==> src/rtl/alu_pkg.sv <==
// alu_pkg: ALU op codes, arbiter FSM encoding and client ID type shared by the ALU arbiter slice.
package alu_pkg;

  localparam int unsigned ALU_OP_W  = 4;
  localparam int unsigned ARB_CNT_W = 4;  // holds ALU latencies 1..15

  localparam logic [ALU_OP_W-1:0] ALU_ADD  = 4'b0000;
  localparam logic [ALU_OP_W-1:0] ALU_SUB  = 4'b0001;
  localparam logic [ALU_OP_W-1:0] ALU_AND  = 4'b0010;
  localparam logic [ALU_OP_W-1:0] ALU_OR   = 4'b0011;
  localparam logic [ALU_OP_W-1:0] ALU_XOR  = 4'b0100;
  localparam logic [ALU_OP_W-1:0] ALU_SLL  = 4'b0101;
  localparam logic [ALU_OP_W-1:0] ALU_SRL  = 4'b0110;
  localparam logic [ALU_OP_W-1:0] ALU_SLTU = 4'b0111;

  typedef enum logic [1:0] {
    ST_IDLE = 2'd0,
    ST_WAIT = 2'd1,
    ST_RESP = 2'd2
  } arb_state_e;

  typedef enum logic {
    CLIENT_0 = 1'b0,
    CLIENT_1 = 1'b1
  } client_id_e;

endpackage

==> src/rtl/alu_rr_arb.sv <==
// alu_rr_arb: 2-way grant selection for the ALU arbiter, round robin on contention.
// Build option ALU_ARB_FIXED_PRIO_EN: client 0 always wins, no last-grant state.
module alu_rr_arb
  import alu_pkg::*;
(
  input  logic clk,
  input  logic reset,
  input  logic req0_valid,
  input  logic req1_valid,
  input  logic accept,
  output logic grant_c
);

`ifdef ALU_ARB_FIXED_PRIO_EN
  logic unused_arb;
  assign unused_arb = ^{clk, reset, accept};

  // Client 1 is picked only when client 0 is not asking.
  always_comb begin
    grant_c = CLIENT_0;
    if (!req0_valid && req1_valid) grant_c = CLIENT_1;
  end
`else
  client_id_e last_grant_q;
  client_id_e last_grant_d;

  // On contention serve whoever was not served last.
  always_comb begin
    grant_c = CLIENT_0;
    if (req0_valid && req1_valid) grant_c = ~last_grant_q;
    else if (req1_valid)          grant_c = CLIENT_1;
  end

  always_comb begin
    last_grant_d = last_grant_q;
    if (accept) last_grant_d = client_id_e'(grant_c);
  end

  always_ff @(posedge clk or negedge reset) begin
    if (!reset) last_grant_q <= CLIENT_1;
    else        last_grant_q <= last_grant_d;
  end
`endif

endmodule

==> src/rtl/alu_arbiter.sv <==
// alu_arbiter: shares one registered-output ALU between two clients, one operation in flight.
// Build option ALU_ARB_FIXED_PRIO_EN (inside alu_rr_arb) selects fixed priority to client 0.
module alu_arbiter
  import alu_pkg::*;
#(
  parameter int unsigned WIDTH   = 32,
  parameter int unsigned OPW     = 4,
  parameter int unsigned ALU_LAT = 1
) (
  input  logic             clk,
  input  logic             reset,
  input  logic             req0_valid,
  output logic             req0_ready,
  input  logic [WIDTH-1:0] req0_a,
  input  logic [WIDTH-1:0] req0_b,
  input  logic [OPW-1:0]   req0_op,
  input  logic             req1_valid,
  output logic             req1_ready,
  input  logic [WIDTH-1:0] req1_a,
  input  logic [WIDTH-1:0] req1_b,
  input  logic [OPW-1:0]   req1_op,
  output logic             resp0_valid,
  input  logic             resp0_ready,
  output logic             resp1_valid,
  input  logic             resp1_ready,
  output logic [WIDTH-1:0] resp_data,
  output logic [WIDTH-1:0] alu_rs1,
  output logic [WIDTH-1:0] alu_rs2,
  output logic [OPW-1:0]   alu_op,
  input  logic [WIDTH-1:0] alu_rd
);

  arb_state_e           state_q, state_d;
  logic [ARB_CNT_W-1:0] cnt_q, cnt_d;
  logic                 gid_q, gid_d;
  logic [WIDTH-1:0]     rs1_q, rs1_d;
  logic [WIDTH-1:0]     rs2_q, rs2_d;
  logic [OPW-1:0]       op_q, op_d;
  logic [WIDTH-1:0]     resp_data_q, resp_data_d;
  logic                 resp0_valid_q, resp0_valid_d;
  logic                 resp1_valid_q, resp1_valid_d;

  logic grant_c;
  logic idle_c;
  logic accept_c;
  logic capture_c;
  logic take_c;

  alu_rr_arb u_arb (
    .clk        (clk),
    .reset      (reset),
    .req0_valid (req0_valid),
    .req1_valid (req1_valid),
    .accept     (accept_c),
    .grant_c    (grant_c)
  );

  // Ready is held low while reset is asserted so no handshake can be seen then.
  assign idle_c     = reset && (state_q == ST_IDLE);
  assign req0_ready = idle_c && !grant_c && req0_valid;
  assign req1_ready = idle_c &&  grant_c && req1_valid;
  assign accept_c   = req0_ready || req1_ready;

  // alu_rd reflects the held operands on the edge that drains the counter, so sample one edge later.
  assign capture_c  = (state_q == ST_WAIT) && (cnt_q == '0);
  assign take_c     = (state_q == ST_RESP) && (gid_q ? resp1_ready : resp0_ready);

  always_ff @(posedge clk or negedge reset) begin
    if (!reset) state_q <= ST_IDLE;
    else        state_q <= state_d;
  end

  always_comb begin
    state_d = state_q;
    case (state_q)
      ST_IDLE: if (accept_c)  state_d = ST_WAIT;
      ST_WAIT: if (capture_c) state_d = ST_RESP;
      ST_RESP: if (take_c)    state_d = ST_IDLE;
      default:                state_d = ST_IDLE;
    endcase
  end

  // Holding registers, latency counter and response registers.
  always_comb begin
    gid_d         = gid_q;
    rs1_d         = rs1_q;
    rs2_d         = rs2_q;
    op_d          = op_q;
    cnt_d         = cnt_q;
    resp_data_d   = resp_data_q;
    resp0_valid_d = resp0_valid_q;
    resp1_valid_d = resp1_valid_q;

    if (accept_c) begin
      gid_d = grant_c;
      rs1_d = grant_c ? req1_a  : req0_a;
      rs2_d = grant_c ? req1_b  : req0_b;
      op_d  = grant_c ? req1_op : req0_op;
      cnt_d = ARB_CNT_W'(ALU_LAT);
    end

    if ((state_q == ST_WAIT) && !capture_c) cnt_d = cnt_q - ARB_CNT_W'(1);

    if (capture_c) begin
      resp_data_d   = alu_rd;
      resp0_valid_d = !gid_q;
      resp1_valid_d = gid_q;
    end

    if (take_c) begin
      resp0_valid_d = 1'b0;
      resp1_valid_d = 1'b0;
    end
  end

  always_ff @(posedge clk or negedge reset) begin
    if (!reset) begin
      gid_q         <= 1'b0;
      rs1_q         <= '0;
      rs2_q         <= '0;
      op_q          <= '0;
      cnt_q         <= '0;
      resp_data_q   <= '0;
      resp0_valid_q <= 1'b0;
      resp1_valid_q <= 1'b0;
    end else begin
      gid_q         <= gid_d;
      rs1_q         <= rs1_d;
      rs2_q         <= rs2_d;
      op_q          <= op_d;
      cnt_q         <= cnt_d;
      resp_data_q   <= resp_data_d;
      resp0_valid_q <= resp0_valid_d;
      resp1_valid_q <= resp1_valid_d;
    end
  end

  assign alu_rs1     = rs1_q;
  assign alu_rs2     = rs2_q;
  assign alu_op      = op_q;
  assign resp_data   = resp_data_q;
  assign resp0_valid = resp0_valid_q;
  assign resp1_valid = resp1_valid_q;

endmodule
==> config.mk <==
export PLATFORM = asap7
export DESIGN_NAME = alu_arbiter
export DESIGN_NICKNAME = d
export VERILOG_FILES = /design/src/rtl/alu_pkg.sv /design/src/rtl/alu_rr_arb.sv /design/src/rtl/alu_arbiter.sv
export SDC_FILE = /design/constraint.sdc
export NUM_CORES = 1
export LEC_CHECK = 0
export ABC_AREA = 1
export BUFFER_PORTS_ARGS = -buffer_cell BUFx3_ASAP7_75t_R
export CELL_PAD_IN_SITES_DETAIL_PLACEMENT = 1
export CELL_PAD_IN_SITES_GLOBAL_PLACEMENT = 1
export CORE_MARGIN = 1.2
export CORE_UTILIZATION = 43
export CORNER = BC
export DETAILED_ROUTE_END_ITERATION = 7
export GPL_TIMING_DRIVEN = 0
export HOLD_SLACK_MARGIN = 5.0
export PLACE_DENSITY_LB_ADDON = 0.1
export SLEW_MARGIN = 20
export SYNTH_ARGS = -nofsm -noshare
export SYNTH_HDL_FRONTEND = slang
export SYNTH_HIERARCHICAL = 1
export SYNTH_MINIMUM_KEEP_SIZE = 0
export SYNTH_SLANG_ARGS = --single-unit
==> constraint.sdc <==
# times in ps, capacitances in fF
create_clock -name clk -period 345 [get_ports clk]
set_input_delay 69 -clock clk [delete_from_list [all_inputs] [get_ports clk]]
set_output_delay 69 -clock clk [all_outputs]
set_load 10 [all_outputs]
==> results of run 1 <==
power by group through the flow:
stage          logic (µW)  registers, µW  clock network (µW)
6_report             2240            959                 265
5_1_grt              2320            975                 284
4_1_cts              2260            961                 271
3_5_place_dp         2260            976                   0
3_3_place_gp         2240            974                   0
2_1_floorplan        1730            958                   0
worst max-delay path: stages, from the launching register on:
cell and delay [ps]:
DFFASRHQNx1 51, OAI21x1 17, INVx1 25, AND2x2 26, INVx1 11, NOR2x1 13
BUFx3 23
metrics by stage:
| step | setup slack [ps] | cells | total power [µW] |
|---|---|---|---|
| floorplan | 108 | 787 | 2690 |
| global placement | -3.94 | 1172 | 3220 |
| finish | 57.5 | 1190 | 3460 |
| detailed placement | 71.6 | 1174 | 3230 |
| global route | 45.4 | 1190 | 3580 |
| CTS | 52.7 | 1190 | 3490 |
path summary, 6_finish.rpt:
check / from / end / slack, ps
setup reg to reg: u_arb/last_grant_q / u_arb/last_grant_q / 111
hold reg to reg: alu_rs1[25] / alu_rs1[25] / 38
min in group clk: req1_valid / u_arb/last_grant_q / 29
max in group asynchronous: reset / u_arb/last_grant_q / 234
setup / recovery: u_arb/last_grant_q / req1_ready / 57
hold / removal: reset / alu_rs2[31] / 18
routing by layer:
metal | routed length [µm] | global-route usage | up-vias
M2 | 800 | 0.192 | 3631
M6 | 0 | 0 | 0
M7 | 0 | 0 | -
M4 | 278 | 0.0533 | 160
M5 | 176 | 0.0438 | 4
M3 | 1030 | 0.179 | 429
M1 | - | - | 2757
sequential cells by signal (all words and copies together), names as in the netlist:
signal              cells
gid_q                   1
u_arb/last_grant_q      1
resp_data              32
cnt_q                   4
alu_rs2                32
alu_rs1                32
resp0_valid             1
state_q                 2
alu_op                  4
resp1_valid             1
cell families after synthesis:
logic type | Yosys count | synth area share
AOI/OAI and AO/OA | 152 | 0.164
xor gates and xnor gates | 2 | 0.00335
buffers and inverters | 155 | 0.0943
DFF | 110 | 0.435
other | 2 | 0.000913
and+or+nand+nor | 258 | 0.302
placed cells by master (no fill, tap or decap), types with 3 or more instances in the layout:
master	netlist	final
AND2x2	70	70
BUFx2	20	21
INVx2	3	3
INVx1	112	112
OAI21x1	77	77
TIEHIx1	2	110
BUFx12f	3	3
AO21x1	69	69
DFFASRHQNx1	110	110
BUFx6f	3	3
BUFx3	12	289
NOR2x1	9	9
NAND3x1	35	35
NAND2x2	61	61
BUFx4	0	9
AOI21x1	5	5
NAND2x1	81	81
INVx4	0	3
cell type report:
type	instances	area, µm²	share of cell area
Tap cell	108	3.15	0.0242
Clock buffer	12	1.34	0.0103
Multi-Input combinational cell	412	45.0	0.345
Buffer	40	3.97	0.0304
Sequential cell	110	41.7	0.320
Timing Repair Buffer	279	24.9	0.191
Tie cell	110	4.81	0.0369
Inverter	115	5.07	0.0389
Clock inverter	4	0.365	0.00280
==> results_dict.tcl, run 1 <==
set metrics [dict create \
    rows 54 \
    grt_max_degree 48 \
    ir_worst_vdd_mv 7.75 \
    relSlewSlack 0.744 \
    rsz0062_at_grt "false" \
    drive_gt1_frac 0.437 \
    fp.dieW_um 17.3 \
    nets 1251 \
    p_comb_frac 0.646 \
    drc 0 \
    drt_first_iter_violations 81 \
    cts_buffer_depth 2 \
    reg2reg_depth 9 \
    overflow 0 \
    whs_ps 18.3 \
    finalSetupViolations 0 \
    drt_wl_total_um 2290 \
    final-hold-violation-count 0 \
    cts_setup_buffers 0 \
    clock_skew_ps 3.57 \
    critPathLaunchType "flip-flop" \
    grt_pass1_vias 7254 \
    slew_violations 0 \
    switching_share 0.529 \
    yosys_register_bits 110 \
    synth_ff_type "DFFASRHQNx1" \
    outcome "complete, no violations" \
    syn_area_um2 95.8 \
    fin_tns_setup_ps 0 \
    wl_per_cell_um 1.92 \
    synth.area.top_cells "DFFASRHQNx1 (44%), OAI21x1 (9.4%), NAND2x2 (9.3%), NAND2x1 (7.4%), AND2x2 (6.4%)" \
    vias_per_cell 5.87 \
    cts_num_sinks 110 \
    synth_most_common_cell "INVx1" \
    holdBufCountCts 0 \
    synth_top_area_frac 0.435 \
    synthToLayoutAreaGrowth_pct 36.0 \
    yosys_warnings 33 \
    p_per_area_mw_per_mm2 26600 \
    drv_cap 0 \
    p_switching_uw 1830 \
    initial_utilization 0.443 \
    sequentialPowerShare 0.277 \
    fmax_mhz 3480 \
    clk_latency_ps 50 \
    p_leak_uw 0.0712 \
    cts_resized 0 \
    gp_congestion 0.540 \
    fillers 1711 \
    grtUsageTotal 0.0946 \
    seq_area_frac_synth 0.435 \
    dr.pass1.iters 3 \
    synth_top_area_cell "DFFASRHQNx1" \
    clk_pin_slew_ps 24 \
    cts_max_level 3 \
    numCtsBuffers 9 \
    hold_class "in2async" \
    die_h_um 17.3 \
    num_vias 6981 \
    design_area_um2 130 \
    synth.distinct_cells 22 \
    diodes 0 \
    die_area_um2 300 \
    drtAntennaViolNets 0 \
    post-route-period-util 0.833 \
    endpoint_kind "output port" \
    arrival_ps 219 \
    period_minus_slack_ps 288 \
    dpl_cell_area_um2 129 \
    core-area_um2 217 \
    floorplan.io_pins 278 \
    p_int_uw 1630 \
    portBuffers 277 \
    worst_pin_slew_ps 81.8 \
    cp_data_required_time_ps 276 \
    syn_area_per_cell_um2 0.141 \
    clockPowerShare 0.077 \
    cts_tree "done" \
    synthTopCellsByCount "INVx1 (112), DFFASRHQNx1 (110), NAND2x1 (81)" \
    fin_util 0.602 \
    dpl.hpwl_um 1910 \
    grt_pass1_wl_um 3650 \
    synthCells 679 \
    criticalPathCategory "reg2out" \
    cp_max_fo 7 \
    async_flop_share 1.00 \
    cts-root-buf "BUFx4" \
]
No activity file was read; power rests on OpenSTA's default activity.
==> inputs of run 2 (changes only) <==
--- a/config.mk
+++ b/config.mk
@@ -10,7 +10,7 @@
 export CELL_PAD_IN_SITES_DETAIL_PLACEMENT = 1
 export CELL_PAD_IN_SITES_GLOBAL_PLACEMENT = 1
 export CORE_MARGIN = 1.2
-export CORE_UTILIZATION = 43
+export CORE_UTILIZATION = 36
 export CORNER = BC
 export DETAILED_ROUTE_END_ITERATION = 7
 export GPL_TIMING_DRIVEN = 0
==> constraint.sdc (replaced) <==
# times in ps, capacitances in fF
create_clock -name clk -period 235 [get_ports clk]
set_input_delay 47 -clock clk [delete_from_list [all_inputs] [get_ports clk]]
set_output_delay 47 -clock clk [all_outputs]
set_load 10 [all_outputs]
==> run 2 against run 1 <==
  * Power up 48%
  * Clock power is 46% higher
  * Register-to-register slack lost 95 ps
  * Final cell count grew 2.1%
  * Via count increased by 0.19%
  * Setup slack worse by 49 ps
  * Sequential power increased by 47%
  * Sequential share of layout area is 0.51 points lower
  * Critical endpoint unchanged
  * Largest cell class unchanged
==> results_dict.tcl, run 2 (synthesis gave the netlist of run 1 again) <==
set metrics [dict create \
    p_leak_uw 0.0729 \
    gp_congestion 0.532 \
    min_from "alu_rd[0]" \
    cp_max_fo 4 \
    fillers 1863 \
    grt_pass1_vias 7077 \
    fin_ws_ps 8.35 \
    die_area_um2 350 \
    drt_wl_total_um 2370 \
    worst_pin_slew_ps 89.9 \
    final_cell_mix "BUFx3 (299), INVx1 (110), DFFASRHQNx1 (110), TIEHIx1 (110), NAND2x1 (80)" \
    design_area_um2 132 \
    cp_data_required_time_ps 188 \
    cts-root-buf "BUFx4" \
    num_vias 6994 \
    nets 1266 \
    finalSetupViolations 0 \
    synthToLayoutAreaGrowth_pct 38.2 \
    drc 0 \
    initial_utilization 0.370 \
    arrival_ps 180 \
    outcome "complete, no violations" \
    rows 59 \
    dpl_cell_area_um2 129 \
    critical_path.max_stage_delay_ps 48 \
    p_switching_uw 2690 \
    relSlewSlack 0.719 \
    whs_ps 8.88 \
    min_to "resp_data[0]" \
    critPathLaunchType "flip-flop" \
    slew_violations 0 \
    clockPowerShare 0.076 \
    reg2reg_depth 10 \
    floorplan.io_pins 278 \
    fp.dieW_um 18.7 \
    grtUsageTotal 0.0827 \
    place_inst 1184 \
    overflow 0 \
    drive_gt1_frac 0.449 \
    r2r_start "u_arb/last_grant_q" \
    rsz0062_at_grt "true" \
    core-area_um2 259 \
    hold_path_depth 3 \
    clock_skew_ps 2.89 \
    drt_first_iter_violations 132 \
    portBuffers 277 \
    vias_per_cell 5.76 \
    cts_tree "done" \
    wl_per_cell_um 1.95 \
    fmax_mhz 4410 \
    dpl.hpwl_um 1950 \
    p_per_area_mw_per_mm2 38600 \
    drtAntennaViolNets 0 \
    cts_max_level 3 \
    grt_max_degree 47 \
    p_comb_frac 0.649 \
    ir_worst_vdd_mv 13.9 \
    final_cells 1215 \
    route.m4.wl_um 271 \
    cpMaxStageDelayCell "DFFASRHQNx1" \
    endpoint_kind "output port" \
    clk_pin_slew_ps 23 \
    layout_commonest_cell "BUFx3" \
    crit_chain "OAI21x1 > INVx2 > AND2x4 > INVx4 > NOR2x2 > BUFx6f" \
    dr.pass1.iters 2 \
    grt_pass1_wl_um 3650 \
    m3WireLength_um 1030 \
    drv_cap 0 \
    die_h_um 18.7 \
    period_minus_slack_ps 227 \
    r2r_slack_ps 16 \
    hold_class "in2reg" \
    post-route-period-util 0.964 \
    switching_share 0.527 \
    diodes 0 \
    cts_num_sinks 110 \
    power_uw 5110 \
    final-hold-violation-count 0 \
    criticalPathCategory "reg2out" \
    sequentialPowerShare 0.276 \
    p_int_uw 2420 \
    pre_cts_slack_ps -29.1 \
    r2r_end "alu_rs2[18]" \
    wl_m2_um 873 \
    cts_buffer_depth 2 \
    clk_latency_ps 50 \
    numCtsBuffers 9 \
]
==> run 2: worst max path at each step <==
stage	startpoint	end	slack [ps]	cells past startpoint
2_1_floorplan	req0_valid	u_arb/last_grant_q	28	10
3_3_place_gp	reset	alu_rs1[28]	-98	6
3_5_place_dp	reset	alu_rs1[18]	-29	7
4_1_cts	u_arb/last_grant_q	req1_ready	3	6
5_1_grt	u_arb/last_grant_q	req1_ready	-0.4	6
6_report	u_arb/last_grant_q	req1_ready	8	6
==> run 2: worst max-delay path: cells and delay by family (launching register included) <==
kind            cells  cell delay [ps]
flops               1               48
compound gates      1               17
buf+inv             3               36
simple gates        2               26
==> run 2: cell type report <==
type                       instances  area (µm²)  area share
buffer                            40        3.97      0.0300
clock buffer                      12        1.30     0.00980
clock inverter                     4       0.365     0.00275
inverter                         115        5.15      0.0389
multi-input combinational        412        45.3       0.342
sequential                       110        41.7       0.315
tap                              118        3.44      0.0260
tie                              110        4.81      0.0363
timing repair buffer             294        26.4       0.199
==> run 2: timing repair <==
item / 4_1_cts / 5_1_grt
setup buffers: 5 / 8
pin swaps: 2 / 4
resized for setup: 8 / 7
gates cloned: 0 / 1
hold buffers: 2 / 0
endpoints found under the hold margin: 27 / 0
setup endpoints to repair: 2 / 2
==> run 2: metal layers <==
layer,up-vias,part of all wire,track usage
M7,-,0,0
M2,3641,0.37,0.178
M4,165,0.11,0.0409
M5,2,0.083,0.0411
M1,2786,-,-
M6,0,0,0
M3,400,0.43,0.151
==> run 2: power by group through the flow <==
stage	Combinational [µW]	Sequential [µW]	Clock, µW
4_1_cts	3340	1410	399
2_1_floorplan	2540	1410	0
3_3_place_gp	3300	1430	0
3_5_place_dp	3320	1430	0
5_1_grt	3450	1430	417
6_report	3310	1410	387
==> run 2: through the flow <==
step / TNS (ps) / util
2_1_floorplan: 0 / -
3_3_place_gp: -6907 / 0.495
3_5_place_dp: -1800 / 0.498
4_1_cts: 0 / 0.508
5_1_grt: -0.391 / 0.511
6_report: 0 / 0.511
==> inputs of run 3 (changes only) <==
--- a/config.mk
+++ b/config.mk
@@ -10,15 +10,12 @@
 export CELL_PAD_IN_SITES_DETAIL_PLACEMENT = 1
 export CELL_PAD_IN_SITES_GLOBAL_PLACEMENT = 1
 export CORE_MARGIN = 1.2
-export CORE_UTILIZATION = 36
+export CORE_UTILIZATION = 35
 export CORNER = BC
 export DETAILED_ROUTE_END_ITERATION = 7
-export GPL_TIMING_DRIVEN = 0
 export HOLD_SLACK_MARGIN = 5.0
 export PLACE_DENSITY_LB_ADDON = 0.1
-export SLEW_MARGIN = 20
+export SLEW_MARGIN = 5
 export SYNTH_ARGS = -nofsm -noshare
 export SYNTH_HDL_FRONTEND = slang
-export SYNTH_HIERARCHICAL = 1
-export SYNTH_MINIMUM_KEEP_SIZE = 0
 export SYNTH_SLANG_ARGS = --single-unit
==> run 3 against run 2 <==
  * Final cell count increased by 8.5%
  * Clock skew is 0.43 ps higher
  * First-iteration DRC count down 31%
  * Critical path type unchanged
  * Sequential share of layout area shrank 0.13 points
  * Count of clock-buffer cells in the layout up 1
  * Largest power group unchanged
  * Power is 0.24% lower
==> results_dict.tcl, run 3 <==
set metrics [dict create \
    fin_util 0.513 \
    drv_cap 0 \
    critPathLaunchType "flip-flop" \
    drt_first_iter_violations 91 \
    numCtsBuffers 9 \
    pre_cts_slack_ps 34.2 \
    cts-root-buf "BUFx4" \
    nets 1369 \
    layout_commonest_cell "BUFx3" \
    fp.dieW_um 18.7 \
    synthTopCellsByCount "INVx1 (209), DFFASRHQNx1 (110), NAND2x1 (110)" \
    async_flop_share 1.00 \
    synthToLayoutAreaGrowth_pct 42.5 \
    fin_ws_ps 9.36 \
    cpMaxStageDelayCell "DFFASRHQNx1" \
    core-area_um2 259 \
    fmax_mhz 4430 \
    cts_tree "done" \
    diodes 0 \
    grtUsageTotal 0.0805 \
    die_h_um 18.7 \
    post-route-period-util 0.960 \
    final_cell_mix "BUFx3 (284), INVx1 (209), NAND2x1 (110), DFFASRHQNx1 (110), TIEHIx1 (110)" \
    hold_class "in2reg" \
    crit_chain "OAI21x1 > BUFx6f > AND3x1 > BUFx3" \
    clk_pin_slew_ps 23 \
    dpl.hpwl_um 1810 \
    ir_worst_vdd_mv 11.8 \
    grt_pass1_wl_um 3620 \
    num_vias 7225 \
    floorplan.io_pins 278 \
    p_per_area_mw_per_mm2 38300 \
    final-hold-violation-count 0 \
    relSlewSlack 0.432 \
    initial_utilization 0.360 \
    clk_latency_ps 50 \
    synth_top_area_cell "DFFASRHQNx1" \
    outcome "complete, no violations" \
    rsz0062_at_grt "false" \
    slew_violations 0 \
    p_leak_uw 0.0669 \
    drtAntennaViolNets 0 \
    die_area_um2 351 \
    synth_most_common_cell "INVx1" \
    syn_area_um2 93.3 \
    r2r_slack_ps 28 \
    cts_buffer_depth 2 \
    place_inst 1221 \
    cp_data_required_time_ps 188 \
    period_minus_slack_ps 226 \
    worst_pin_slew_ps 182 \
    grt_max_degree 111 \
    synth.distinct_cells 20 \
    drc 0 \
    whs_ps 7.56 \
    drt_wl_total_um 2330 \
    yosys_register_bits 110 \
    synthCells 736 \
    synth_top_area_frac 0.447 \
    grt_pass1_vias 7279 \
    criticalPathCategory "reg2out" \
    critical_path.max_stage_delay_ps 49 \
    yosys_warnings 1 \
    cts_max_level 3 \
    wl_per_cell_um 1.76 \
    seq_area_frac_synth 0.447 \
    overflow 0 \
    endpoint_kind "output port" \
    finalSetupViolations 0 \
    synth_ff_type "DFFASRHQNx1" \
    vias_per_cell 5.48 \
    portBuffers 277 \
    cts_num_sinks 110 \
    dr.pass1.iters 4 \
    clock_skew_ps 3.32 \
    fillers 1978 \
    synth.area.top_cells "DFFASRHQNx1 (45%), OAI21x1 (14%), NAND2x1 (10%), INVx1 (9.8%), AOI21x1 (9.1%)" \
    syn_area_per_cell_um2 0.127 \
    rows 59 \
    cp_max_fo 11 \
    final_cells 1318 \
    gp_congestion 0.543 \
    arrival_ps 179 \
    fin_tns_setup_ps 0 \
    drive_gt1_frac 0.334 \
]
## run 3: cell count changes after synthesis, moves of 3 or more
| cell | delta |
|---|---|
| NAND2x2 | -60 |
| NAND3x1 | -33 |
| BUFx12f | -3 |
| OAI21x1 | +31 |
| AND2x2 | -69 |
| NAND2x1 | +29 |
| BUFx3 | +9 |
| AO21x1 | -67 |
| BUFx4f | +4 |
| INVx1 | +97 |
| AOI21x1 | +68 |
| NOR2x1 | +65 |
| BUFx2 | -12 |
## run 3: logic make-up after synthesis
kind of cell | Yosys count | synth area share
xor gates and xnor gates | 2 | 0.00344
DFF | 110 | 0.447
and+or+nand+nor | 190 | 0.183
other | 1 | 0.000469
AOI/OAI and AO/OA | 183 | 0.228
buffers and inverters | 250 | 0.138
## run 3: path summary, 6_finish.rpt
path / cells after the start / start / end
worst max register to register: 6 / u_arb.last_grant_q / alu_rs1[12]
max in group asynchronous: 2 / reset / u_arb.last_grant_q
worst min register to register: 1 / cnt_q[2] / cnt_q[2]
worst min-delay path: 3 / req1_a[14] / alu_rs1[14]
min in group asynchronous: 2 / reset / cnt_q[0]
worst max-delay path: 4 / u_arb.last_grant_q / req0_ready
## run 3: report_power, final
| group | switching (µW) | total [µW] | internal (µW) |
|---|---|---|---|
| registers | 125 | 1350 | 1230 |
| clock network | 245 | 416 | 171 |
| logic | 2290 | 3330 | 1040 |
| total | 2660 | 5100 | 2440 |
## run 3: routing by layer
| layer | GRT usage | share of wire | routed length [µm] |
|---|---|---|---|
| M2 | 0.176 | 0.38 | 881 |
| M7 | 0 | 0 | 0 |
| M4 | 0.0385 | 0.10 | 239 |
| M3 | 0.149 | 0.44 | 1020 |
| M5 | 0.0356 | 0.078 | 182 |
| M6 | 0 | 0 | 0 |
## run 3: cell type report
| cell class | instances | area [µm²] | share of cell area |
|---|---|---|---|
| multi-input cells | 375 | 38.6 | 0.291 |
| flip-flops and latches | 110 | 41.7 | 0.314 |
| inverters | 212 | 9.32 | 0.0701 |
| repair buffers | 377 | 33.2 | 0.250 |
| tie cells | 110 | 4.81 | 0.0362 |
| clock inverters | 3 | 0.292 | 0.00219 |
| well taps | 118 | 3.44 | 0.0259 |
| clock buffers | 13 | 1.53 | 0.0115 |
## run 3: metrics by stage
step | power [µW] | instance area, µm²
after floorplan | 3910 | 98.0
after global placement | 4680 | 125
after detailed placement | 4690 | 125
after CTS | 5130 | 131
after global routing | 5280 | 133
final | 5100 | 133
## run 3: what timing repair did
item                                    4_1_cts  5_1_grt
setup buffers                                 0        2
hold buffers                                 60       19
pin swaps                                     0        1
endpoints found under the setup margin        2        2
hold endpoints to repair                     60       19
gates resized for setup                       2        1
## run 3: worst max-delay path, delay by kind of cell (launching register included)
family	cells	cell delay [ps]
and+or+nand+nor	1	19
DFF	1	49
buffers and inverters	2	42
AOI/OAI and AO/OA	1	17
